$ cat src/rtl/processor_status_pkg.sv
// processor_status_pkg: shared widths, P-register bit indices, flag-op and FSM encodings.
// Ports: none (package only).
// Imported by status_flag_calc and processor_status.
package processor_status_pkg;

  localparam int REG_WIDTH = 8;

  // Bit positions inside the P image {N,V,U,B,D,I,Z,C}
  localparam int FLAG_C = 0;
  localparam int FLAG_Z = 1;
  localparam int FLAG_I = 2;
  localparam int FLAG_D = 3;
  localparam int FLAG_B = 4;
  localparam int FLAG_U = 5;
  localparam int FLAG_V = 6;
  localparam int FLAG_N = 7;

  // Bits of P that are not stored: U always reads 1, B lives only in the push image
  localparam logic [7:0] UNSTORED_MASK = 8'h30;
  // Bits an ALU status write may touch
  localparam logic [7:0] ALU_FLAG_MASK = 8'hC3;

  localparam logic [2:0] FLAG_OP_NOP = 3'd0;
  localparam logic [2:0] FLAG_OP_SEC = 3'd1;
  localparam logic [2:0] FLAG_OP_CLC = 3'd2;
  localparam logic [2:0] FLAG_OP_SEI = 3'd3;
  localparam logic [2:0] FLAG_OP_CLI = 3'd4;
  localparam logic [2:0] FLAG_OP_SED = 3'd5;
  localparam logic [2:0] FLAG_OP_CLD = 3'd6;
  localparam logic [2:0] FLAG_OP_CLV = 3'd7;

  typedef enum logic [1:0] {
    ST_IDLE = 2'd0,
    ST_PUSH = 2'd1,
    ST_MASK = 2'd2
  } state_e;

endpackage

$ cat src/rtl/processor_status_flag_calc.sv
// status_flag_calc: combinational N/Z/C/V derivation from ALU or BIT inputs.
// Ports: ALU result/carry/overflow/strobe, upd_mask, bit_test/bit_operand in;
//        o_flag_en (per-P-bit write enable) and o_flag_val (new value) out, P bit layout.
module status_flag_calc
  import processor_status_pkg::*;
(
  input  logic [REG_WIDTH-1:0] i_alu_dout,
  input  logic                 i_alu_carry,
  input  logic                 i_alu_overflow,
  input  logic                 i_alu_valid,
  input  logic [7:0]           i_upd_mask,
  input  logic                 i_bit_test,
  input  logic [REG_WIDTH-1:0] i_bit_operand,
  output logic [7:0]           o_flag_en,
  output logic [7:0]           o_flag_val
);

  // Only bits 7 and 6 of the BIT operand matter
  logic w_unused;
  assign w_unused = ^i_bit_operand[REG_WIDTH-3:0];

  always_comb begin
    // Mask bits 5..2 are dropped by ALU_FLAG_MASK
    o_flag_en  = i_upd_mask & ALU_FLAG_MASK & {8{i_alu_valid}};
    o_flag_val = 8'h00;
    o_flag_val[FLAG_N] = i_bit_test ? i_bit_operand[REG_WIDTH-1] : i_alu_dout[REG_WIDTH-1];
    o_flag_val[FLAG_V] = i_bit_test ? i_bit_operand[REG_WIDTH-2] : i_alu_overflow;
    o_flag_val[FLAG_Z] = (i_alu_dout == '0);
    o_flag_val[FLAG_C] = i_alu_carry;
  end

endmodule

$ cat src/rtl/processor_status.sv
// processor_status: 6502 P register with ALU/flag-op/pull updates and the P-push half of BRK/IRQ entry.
// Ports: phi1/reset; ALU result+strobe, upd_mask, BIT inputs, flag_op, pull_valid/pull_data,
//        irq_req/brk_req/push_ack in; status, carry_in, dec_mode, irq_mask, push_data/push_valid, int_busy out.
// Build option STATUS_CMOS_DCLR_EN: interrupt entry also clears D (65C02); default preserves D (NMOS).
module processor_status
  import processor_status_pkg::*;
#(
  parameter logic [7:0] RESET_FLAGS = 8'h04
) (
  input  logic                 phi1,
  input  logic                 reset,
  input  logic [REG_WIDTH-1:0] alu_dout,
  input  logic                 alu_carry,
  input  logic                 alu_overflow,
  input  logic                 alu_valid,
  input  logic [7:0]           upd_mask,
  input  logic                 bit_test,
  input  logic [REG_WIDTH-1:0] bit_operand,
  input  logic [2:0]           flag_op,
  input  logic                 pull_valid,
  input  logic [7:0]           pull_data,
  input  logic                 irq_req,
  input  logic                 brk_req,
  input  logic                 push_ack,
  output logic [7:0]           status,
  output logic                 carry_in,
  output logic                 dec_mode,
  output logic                 irq_mask,
  output logic [7:0]           push_data,
  output logic                 push_valid,
  output logic                 int_busy
);

  state_e     r_state;
  state_e     w_state_nxt;
  logic [7:0] r_flags;      // P layout; bits 5,4 held at 0
  logic [7:0] w_flags_nxt;
  logic       r_brk;        // B value for the pending push
  logic [7:0] w_alu_en;
  logic [7:0] w_alu_val;
  logic       w_take;

  status_flag_calc u_flag_calc (
    .i_alu_dout    (alu_dout),
    .i_alu_carry   (alu_carry),
    .i_alu_overflow(alu_overflow),
    .i_alu_valid   (alu_valid),
    .i_upd_mask    (upd_mask),
    .i_bit_test    (bit_test),
    .i_bit_operand (bit_operand),
    .o_flag_en     (w_alu_en),
    .o_flag_val    (w_alu_val)
  );

  // I is the registered value, so a CLI in this cycle cannot admit an IRQ in this cycle
  assign w_take = brk_req | (irq_req & ~r_flags[FLAG_I]);

  // State register
  always_ff @(posedge phi1) begin
    if (reset) begin
      r_state <= ST_IDLE;
      r_brk   <= 1'b0;
    end else begin
      r_state <= w_state_nxt;
      if (r_state == ST_IDLE && w_take) r_brk <= brk_req;
    end
  end

  // Next-state logic
  always_comb begin
    w_state_nxt = r_state;
    case (r_state)
      ST_IDLE: if (w_take)   w_state_nxt = ST_PUSH;
      ST_PUSH: if (push_ack) w_state_nxt = ST_MASK;
      ST_MASK:               w_state_nxt = ST_IDLE;
      default:               w_state_nxt = ST_IDLE;
    endcase
  end

  // Flag update: pull > flag_op > ALU, only in IDLE; MASK sets I
  always_comb begin
    w_flags_nxt = r_flags;
    case (r_state)
      ST_IDLE: begin
        if (pull_valid) begin
          w_flags_nxt = pull_data & ~UNSTORED_MASK;
        end else begin
          w_flags_nxt = (r_flags & ~w_alu_en) | (w_alu_val & w_alu_en);
          case (flag_op)
            FLAG_OP_SEC: w_flags_nxt[FLAG_C] = 1'b1;
            FLAG_OP_CLC: w_flags_nxt[FLAG_C] = 1'b0;
            FLAG_OP_SEI: w_flags_nxt[FLAG_I] = 1'b1;
            FLAG_OP_CLI: w_flags_nxt[FLAG_I] = 1'b0;
            FLAG_OP_SED: w_flags_nxt[FLAG_D] = 1'b1;
            FLAG_OP_CLD: w_flags_nxt[FLAG_D] = 1'b0;
            FLAG_OP_CLV: w_flags_nxt[FLAG_V] = 1'b0;
            default:     ;
          endcase
        end
      end
      ST_MASK: begin
        w_flags_nxt[FLAG_I] = 1'b1;
`ifdef STATUS_CMOS_DCLR_EN
        w_flags_nxt[FLAG_D] = 1'b0;
`else
        w_flags_nxt[FLAG_D] = r_flags[FLAG_D];
`endif
      end
      default: ;
    endcase
  end

  always_ff @(posedge phi1) begin
    if (reset) r_flags <= RESET_FLAGS & ~UNSTORED_MASK;
    else       r_flags <= w_flags_nxt;
  end

  // Outputs; flags cannot change in PUSH, so push_data is stable until push_ack
  always_comb begin
    status         = r_flags | UNSTORED_MASK;
    carry_in       = r_flags[FLAG_C];
    dec_mode       = r_flags[FLAG_D];
    irq_mask       = r_flags[FLAG_I];
    push_valid     = (r_state == ST_PUSH);
    int_busy       = (r_state != ST_IDLE);
    push_data      = 8'h00;
    if (r_state == ST_PUSH) begin
      push_data         = r_flags;
      push_data[FLAG_U] = 1'b1;
      push_data[FLAG_B] = r_brk;
    end
  end

endmodule

$ cat config.mk
export PLATFORM = asap7
export DESIGN_NAME = processor_status
export DESIGN_NICKNAME = d
export VERILOG_FILES = /design/src/rtl/processor_status_pkg.sv /design/src/rtl/processor_status_flag_calc.sv /design/src/rtl/processor_status.sv
export SDC_FILE = /design/constraint.sdc
export NUM_CORES = 1
export LEC_CHECK = 0
export BUFFER_PORTS_ARGS = -buffer_cell BUFx2_ASAP7_75t_R
export CAP_MARGIN = 15
export CORE_ASPECT_RATIO = 0.7
export CORE_MARGIN = 0.75
export CORE_UTILIZATION = 40
export CORNER = TC
export CTS_CLUSTER_DIAMETER = 15
export DETAILED_ROUTE_END_ITERATION = 8
export PLACE_DENSITY = 0.77
export SYNTH_ARGS = -nofsm -noshare
export SYNTH_HDL_FRONTEND = slang
export SYNTH_HIERARCHICAL = 1
export SYNTH_MINIMUM_KEEP_SIZE = 0
export SYNTH_SLANG_ARGS = --single-unit
$ cat constraint.sdc
# times in ps, capacitances in fF
create_clock -name phi1 -period 234 [get_ports phi1]
set_input_delay 46.8 -clock phi1 [delete_from_list [all_inputs] [get_ports phi1]]
set_output_delay 46.8 -clock phi1 [all_outputs]
set_load 5 [all_outputs]
==> results of run 1 <==
-- power breakdown --
part / switching, uW / internal [uW] / leakage, uW / total (uW)
Combinational: 42.0 / 38.7 / 0.0115 / 80.8
Clock: 17.7 / 30.9 / 0.000512 / 48.6
Sequential: 2.80 / 51.7 / 0.00209 / 54.5
Total: 62.6 / 121 / 0.0141 / 184
-- final cells by class --
| type | count | area (sq um) | share of cell area (%) |
|---|---|---|---|
| Clock buffer | 4 | 0.423 | 2.61 |
| Tie cell | 6 | 0.262 | 1.62 |
| Inverter | 19 | 0.889 | 5.50 |
| Multi-Input combinational cell | 68 | 6.72 | 41.5 |
| Tap cell | 32 | 0.933 | 5.77 |
| Timing Repair Buffer | 56 | 4.32 | 26.7 |
| Sequential cell | 9 | 2.64 | 16.3 |
-- final timing paths --
kind	to	slack, ps	depth (start not counted)
min reg2reg	r_state[0]$_SDFFE_PP0P_	76	1
min	r_state[1]$_SDFFE_PP0P_	21	2
max	push_valid	-0.6	3
max reg2reg	r_flags[7]$_SDFFE_PP0P_	15	7
-- registers in the layout (all words and copies together), names as in the netlist --
signal   count
r_brk        1
r_flags      6
r_state      2
-- metal layers --
metal	vias up	track usage, %
M1	456	-
M2	514	15.4
M3	72	13.0
M4	33	3.80
M5	0	3.34
M6	0	0
M7	-	0
-- placed cells by master, fill, tap and decap left out, types with 4 or more instances in the layout --
master,count
TIELOx1_ASAP7_75t_R,4
OR2x2_ASAP7_75t_R,4
OA211x2_ASAP7_75t_R,4
AND2x2_ASAP7_75t_R,11
OA21x2_ASAP7_75t_R,4
AO221x1_ASAP7_75t_R,4
DFFHQNx1_ASAP7_75t_R,8
NAND2x1_ASAP7_75t_R,5
INVx1_ASAP7_75t_R,16
AND3x1_ASAP7_75t_R,9
NOR2x1_ASAP7_75t_R,7
BUFx3_ASAP7_75t_R,11
AO21x1_ASAP7_75t_R,11
BUFx2_ASAP7_75t_R,47
-- stage by stage --
| stage | cell area [sq um] | setup slack, ps | power (uW) | cells | utilization (%) |
|---|---|---|---|---|---|
| after floorplan | 11.5 | 1.33 | 113 | 115 | - |
| after global placement | 15.3 | 20.1 | 132 | 187 | 56.0 |
| after detailed placement | 15.3 | 19.8 | 132 | 187 | 56.0 |
| after CTS | 16.1 | -6.36 | 184 | 194 | 59.1 |
| after global routing | 16.2 | -9.97 | 191 | 194 | 59.3 |
| final | 16.2 | -0.573 | 184 | 194 | 59.3 |
-- repair_timing --
action / CTS / global route
resized for setup: 9 / 3
setup buffers: 3 / 0
endpoints found under the setup margin: 9 / 8
pin swaps: 1 / 0
==> key figures, run 1 <==
Critical path
  – Gate family responsible for the most delay along the worst path: flip-flops
  – Largest stage delay, worst path: 75 ps
  – Source of the critical timing path: r_state[1]$_SDFFE_PP0P_
  – Cell-by-cell listing of the critical path: NAND2x1 > INVx1 > BUFx3
  – CP startpoint kind: flop
  – Biggest fanout along the worst timing path: 6
  – Start of the worst register-to-register path: r_state[0]$_SDFFE_PP0P_
  – CP endpoint kind: output port
  – Arrival time of data at the critical path endpoint: 188 ps
  – Kind of critical path: flop to output port
  – Worst path slowest cell: DFFHQNx2_ASAP7_75t_R
  – Worst EP required: 187 ps
  – Combined buffer and inverter count along the critical path: 2

Routing
  – Highest metal layer with signal wires: M5
  – DRC errors left: 0
  – Routed vias: 1075
  – Initial DRT Pass Iterations: 2
  – Detailed-route vias per instance: 5.54
  – Wl on M2: 98 um
  – Wire length on M4: 30 um
  – Post-DR wirelength/cell: 1.31 um
  – Total wirelength of the detailed-routed design: 254 um
  – M3 Routed Length: 106 um
  – Detailed router's first-iteration violation count: 19
  – Number of nets with antenna violations after detailed routing: 0

STA
  – Slew Limit Headroom: 86.5%
  – RSZ-0062 raised after global routing: true
  – Post-route clock skew: 2.03 ps
  – Worst-case setup margin in the final layout: -0.573 ps
  – Final clock period utilization by the worst path: 100%
  – Final Slew Violations: 0
  – Worst hold slack: 20.5 ps
  – Final setup fails: 4
  – Final period demand of the worst path: 235 ps
  – Worst-Margin Slew: 43.1 ps
  – Total negative slack for setup checks: -1.35 ps
  – Final-report hold violation count: 0
  – Achievable Freq: 4.26 GHz

Clocking
  – TritonCTS clock tree: done
  – Clock-pin slew on the worst setup and hold paths: 20 ps
  – CTS hold repair buffers: 0
  – Maximum level of the CTS H-tree: 1
  – Master cell of the clock root buffer: BUFx2_ASAP7_75t_R
  – Number of sinks driven by the clock tree: 9
  – Clock insertion delay at the later pin of the skew report: 40 ps
  – Maximum clock insertion buffer count: 2
  – Num CTS Buffers: 3

GRT
  – Global route total overflow: 0
  – First-pass GRT wire length: 429 um
  – Global router's overall resource usage: 7.22%
  – Number of global-route vias before repair: 1105
  – Largest net degree at the start of global routing: 12

Layout
  – Share of cells above drive strength 1: 54.9%
  – Nets: 208
  – Number of diodes: 0
  – Fill cell instance count of the final layout: 169
  – Synthesis-to-finish area growth: 42.9%

Pwr
  – Worst vdd rail ir drop: 1990 uV
  – Total power divided by cell area: 11400 mW/mm^2
  – Static power due to leakage: 0.0141 uW

Worst hold path
  – Hold Path Class: input port to flop
  – Worst Hold Launch: push_ack

Die
  – Core Area: 27.3 sq um
  – Die Span X: 7.86 um
  – Initial core utilization: 41.5%
  – Die Height: 5.95 um
  – Io pins: 66
  – Cell Rows: 16
  – Die outline area: 46.8 sq um

Synthesis
  – Total number of yosys warnings: 33
  – Area of the mapped netlist: 11.3 sq um
  – Synthesized area per cell: 0.102 sq um
  – Number of instances in the synthesized netlist: 111

Run status
  – Run status: complete, but fails checks
  – Violated checks: setup timing

Run
  – Max-capacitance violation count: 0

Place
  – Port buffer count: 51
  – Routability congestion estimate from global placement: 0.499
  – Post-detail-place hpwl: 219 um
(Power assumes the default switching activity.)
==> run 2, diff against run 1 <==
==> constraint.sdc (replaced) <==
# times in ps, capacitances in fF
create_clock -name phi1 -period 234 [get_ports phi1]
set_input_delay 70.2 -clock phi1 [delete_from_list [all_inputs] [get_ports phi1]]
set_output_delay 70.2 -clock phi1 [all_outputs]
set_load 5 [all_outputs]
==> run 2 against run 1 <==
Compared with the run above: the flow still finishes with violations (setup timing); sequential power about the same; sequential share of layout area is 0.27 points lower; clock power fell by 33%; combinational power grew 3.5%; total power is 7.0% lower; via count about the same; critical endpoint is now push_data[6]; largest power group unchanged.
==> key figures, run 2 (synthesis gave the netlist of run 1 again) <==
Run
  – Max-capacitance violation count: 0 (unchanged)

STA
  – Slew Limit Headroom: 85.8% (-0.72 points)
  – RSZ-0062 raised after global routing: true
  – Final clock period utilization by the worst path: 110% (+9.3 points)
  – Post-route clock skew: 2.09 ps (+0.0604 ps)
  – Worst hold slack: 46.6 ps (+26.1 ps)
  – Final-report hold violation count: 0 (unchanged)
  – Final Slew Violations: 0 (unchanged)
  – Final setup fails: 10 (+6)
  – Final period demand of the worst path: 256 ps (+21.8 ps)
  – Worst-Margin Slew: 45.4 ps (+2.29 ps)
  – Total negative slack for setup checks: -161 ps (-159 ps)
  – Worst-case setup margin in the final layout: -22.3 ps (-21.8 ps)
  – Achievable Freq: 3.90 GHz (-8.5%)

Clocking
  – Clock-pin slew on the worst setup and hold paths: 17 ps (-3 ps)
  – Maximum level of the CTS H-tree: 1 (unchanged)
  – Num CTS Buffers: 3 (unchanged)
  – Master cell of the clock root buffer: BUFx2_ASAP7_75t_R
  – Clock insertion delay at the later pin of the skew report: 38 ps (about the same)
  – TritonCTS clock tree: done
  – CTS hold repair buffers: 0 (unchanged)
  – Maximum clock insertion buffer count: 2 (unchanged)
  – Number of sinks driven by the clock tree: 9 (unchanged)

Critical path
  – Setup slack of the most critical reg-to-reg path: 17 ps (+2 ps)
  – Arrival time of data at the critical path endpoint: 186 ps (-2 ps)
  – Worst EP required: 164 ps (-23 ps)
  – Depth of the critical timing path with buffers and inverters included: 3 (unchanged)
  – Worst path slowest cell: DFFHQNx2_ASAP7_75t_R
  – Start of the worst register-to-register path: r_state[0]$_SDFFE_PP0P_
  – Crit Reg-Reg Endpoint: r_flags[7]$_SDFFE_PP0P_
  – Largest stage delay, worst path: 74 ps (about the same)
  – Biggest fanout along the worst timing path: 6 (unchanged)
  – Kind of critical path: flop to output port
  – Cell-by-cell listing of the critical path: BUFx6f > AND3x1 > BUFx3
  – Worst R2R Path Depth: 7 (unchanged)
  – Combined buffer and inverter count along the critical path: 2 (unchanged)
  – Gate family responsible for the most delay along the worst path: flip-flops
  – CP endpoint kind: output port
  – CP startpoint kind: flop

Place
  – Post-detail-place hpwl: 221 um (+0.73%)
  – Port buffer count: 51 (unchanged)
  – Routability congestion estimate from global placement: 0.519 (+4.1%)
  – Area of placed instances: 15.5 sq um (+1.3%)

GRT
  – Largest net degree at the start of global routing: 12 (unchanged)
  – Global route total overflow: 0 (unchanged)
  – Global router's overall resource usage: 7.40% (+0.18 points)
  – Number of global-route vias before repair: 1139 (+3.1%)
  – First-pass GRT wire length: 434 um (+1.2%)

Layout
  – Nets: 210 (+0.96%)
  – Most frequent cells in the layout: BUFx2_ASAP7_75t_R (45), INVx1_ASAP7_75t_R (15), BUFx3_ASAP7_75t_R (14)
  – Number of diodes: 0 (unchanged)
  – Commonest non-fill, non-tap cell in the layout: BUFx2_ASAP7_75t_R
  – Largest registers: r_flags (6), r_state (2), r_brk (1)
  – Synthesis-to-finish area growth: 45.3%
  – Share of cells above drive strength 1: 56.7% (+1.8 points)
  – Final design instance area without fill: 16.5 sq um (+1.7%)
  – Largest register FFs: 6 (unchanged)
  – Reg with most FFs: r_flags

Routing
  – Total wirelength of the detailed-routed design: 253 um (-0.39%)
  – DRC errors left: 0 (unchanged)
  – Number of nets with antenna violations after detailed routing: 0 (unchanged)
  – Routed vias: 1076 (+0.093%)
  – Initial DRT Pass Iterations: 2 (unchanged)
  – Detailed router's first-iteration violation count: 14 (-5)
  – Detailed-route vias per instance: 5.49 (-0.93%)
  – Post-DR wirelength/cell: 1.29 um (-1.4%)

Die
  – Die Span X: 7.86 um (unchanged)
  – Die Height: 5.95 um (unchanged)
  – Core Area: 27.3 sq um (unchanged)
  – Initial core utilization: 41.5% (unchanged)
  – Die outline area: 46.8 sq um (unchanged)
  – Io pins: 66 (unchanged)
  – Cell Rows: 16 (unchanged)

Worst hold path
  – Worst Hold Launch: push_ack
  – Hold Path Class: input port to flop
  – Number of stages on the worst hold path: 2 (unchanged)
  – Terminating pin of the worst hold path: r_state[1]$_SDFFE_PP0P_

Pwr
  – Total design power: 171 uW (-7.0%)
  – Total power divided by cell area: 10400 mW/mm^2 (-8.5%)
  – Worst vdd rail ir drop: 2240 uV (+12%)
  – Static power due to leakage: 0.0147 uW (+4.1%)

Run status
  – Violated checks: setup timing
  – Run status: complete, but fails checks
-- run 2: worst max-delay path by stage --
stage                     slack (ps)                       to                    start
after global routing             -30             push_data[6]  r_state[1]$_SDFFE_PP0P_
after CTS                        -23             push_data[1]  r_state[1]$_SDFFE_PP0P_
final                            -22             push_data[6]  r_state[1]$_SDFFE_PP0P_
after global placement            -3  r_flags[6]$_SDFFE_PP0P_                 bit_test
after detailed placement          -3  r_flags[6]$_SDFFE_PP0P_                 bit_test
after floorplan                    3             push_data[5]  r_state[0]$_SDFFE_PP0P_
-- run 2: where the power goes --
part           switching, uW  internal [uW]
registers               2.89           51.9
clock network           15.4           17.3
logic                   42.6           41.0
-- run 2: cell type report --
class                   instances  area (sq um)
clock buffers                   4         0.292
fillers                       172          10.8
inverters                      19         0.904
multi-input cells              68          6.78
flip-flops and latches          9          2.64
well taps                      32         0.933
tie cells                       6         0.262
repair buffers                 58          4.65
-- run 2: through the flow --
stage | instances | worst slack (ps) | utilization, %
floorplan | 115 | 3.35 | -
global placement | 189 | -3.39 | 56.8
detailed placement | 189 | -3.48 | 56.8
CTS | 196 | -23.2 | 60.3
global route | 196 | -29.9 | 60.3
finish | 196 | -22.3 | 60.3
-- run 2: worst reg2reg max path, stage delays in order, from the launching register on --
cell and delay (ps):
DFFHQNx1_ASAP7_75t_R 59, BUFx3_ASAP7_75t_R 24, AND2x4_ASAP7_75t_R 20, BUFx3_ASAP7_75t_R 22, OA21x2_ASAP7_75t_R 25, INVx1_ASAP7_75t_R 8
OR2x2_ASAP7_75t_R 22, OA211x2_ASAP7_75t_R 34
-- run 2: per-layer routing --
metal	part of all wire, %	routed length (um)	GRT usage (%)
M2	38	97	15.4
M3	42	105	13.2
M4	11	27	3.43
M5	8.7	22	4.62
M6	0	0	0
M7	0	0	0
-- run 2: repair_timing --
item | 4_1_cts | 5_1_grt
setup buffers | 3 | 0
endpoints found under the hold margin | 0 | 0
endpoints found under the setup margin | 10 | 10
pin swaps | 2 | 0
resized for setup | 17 | 0
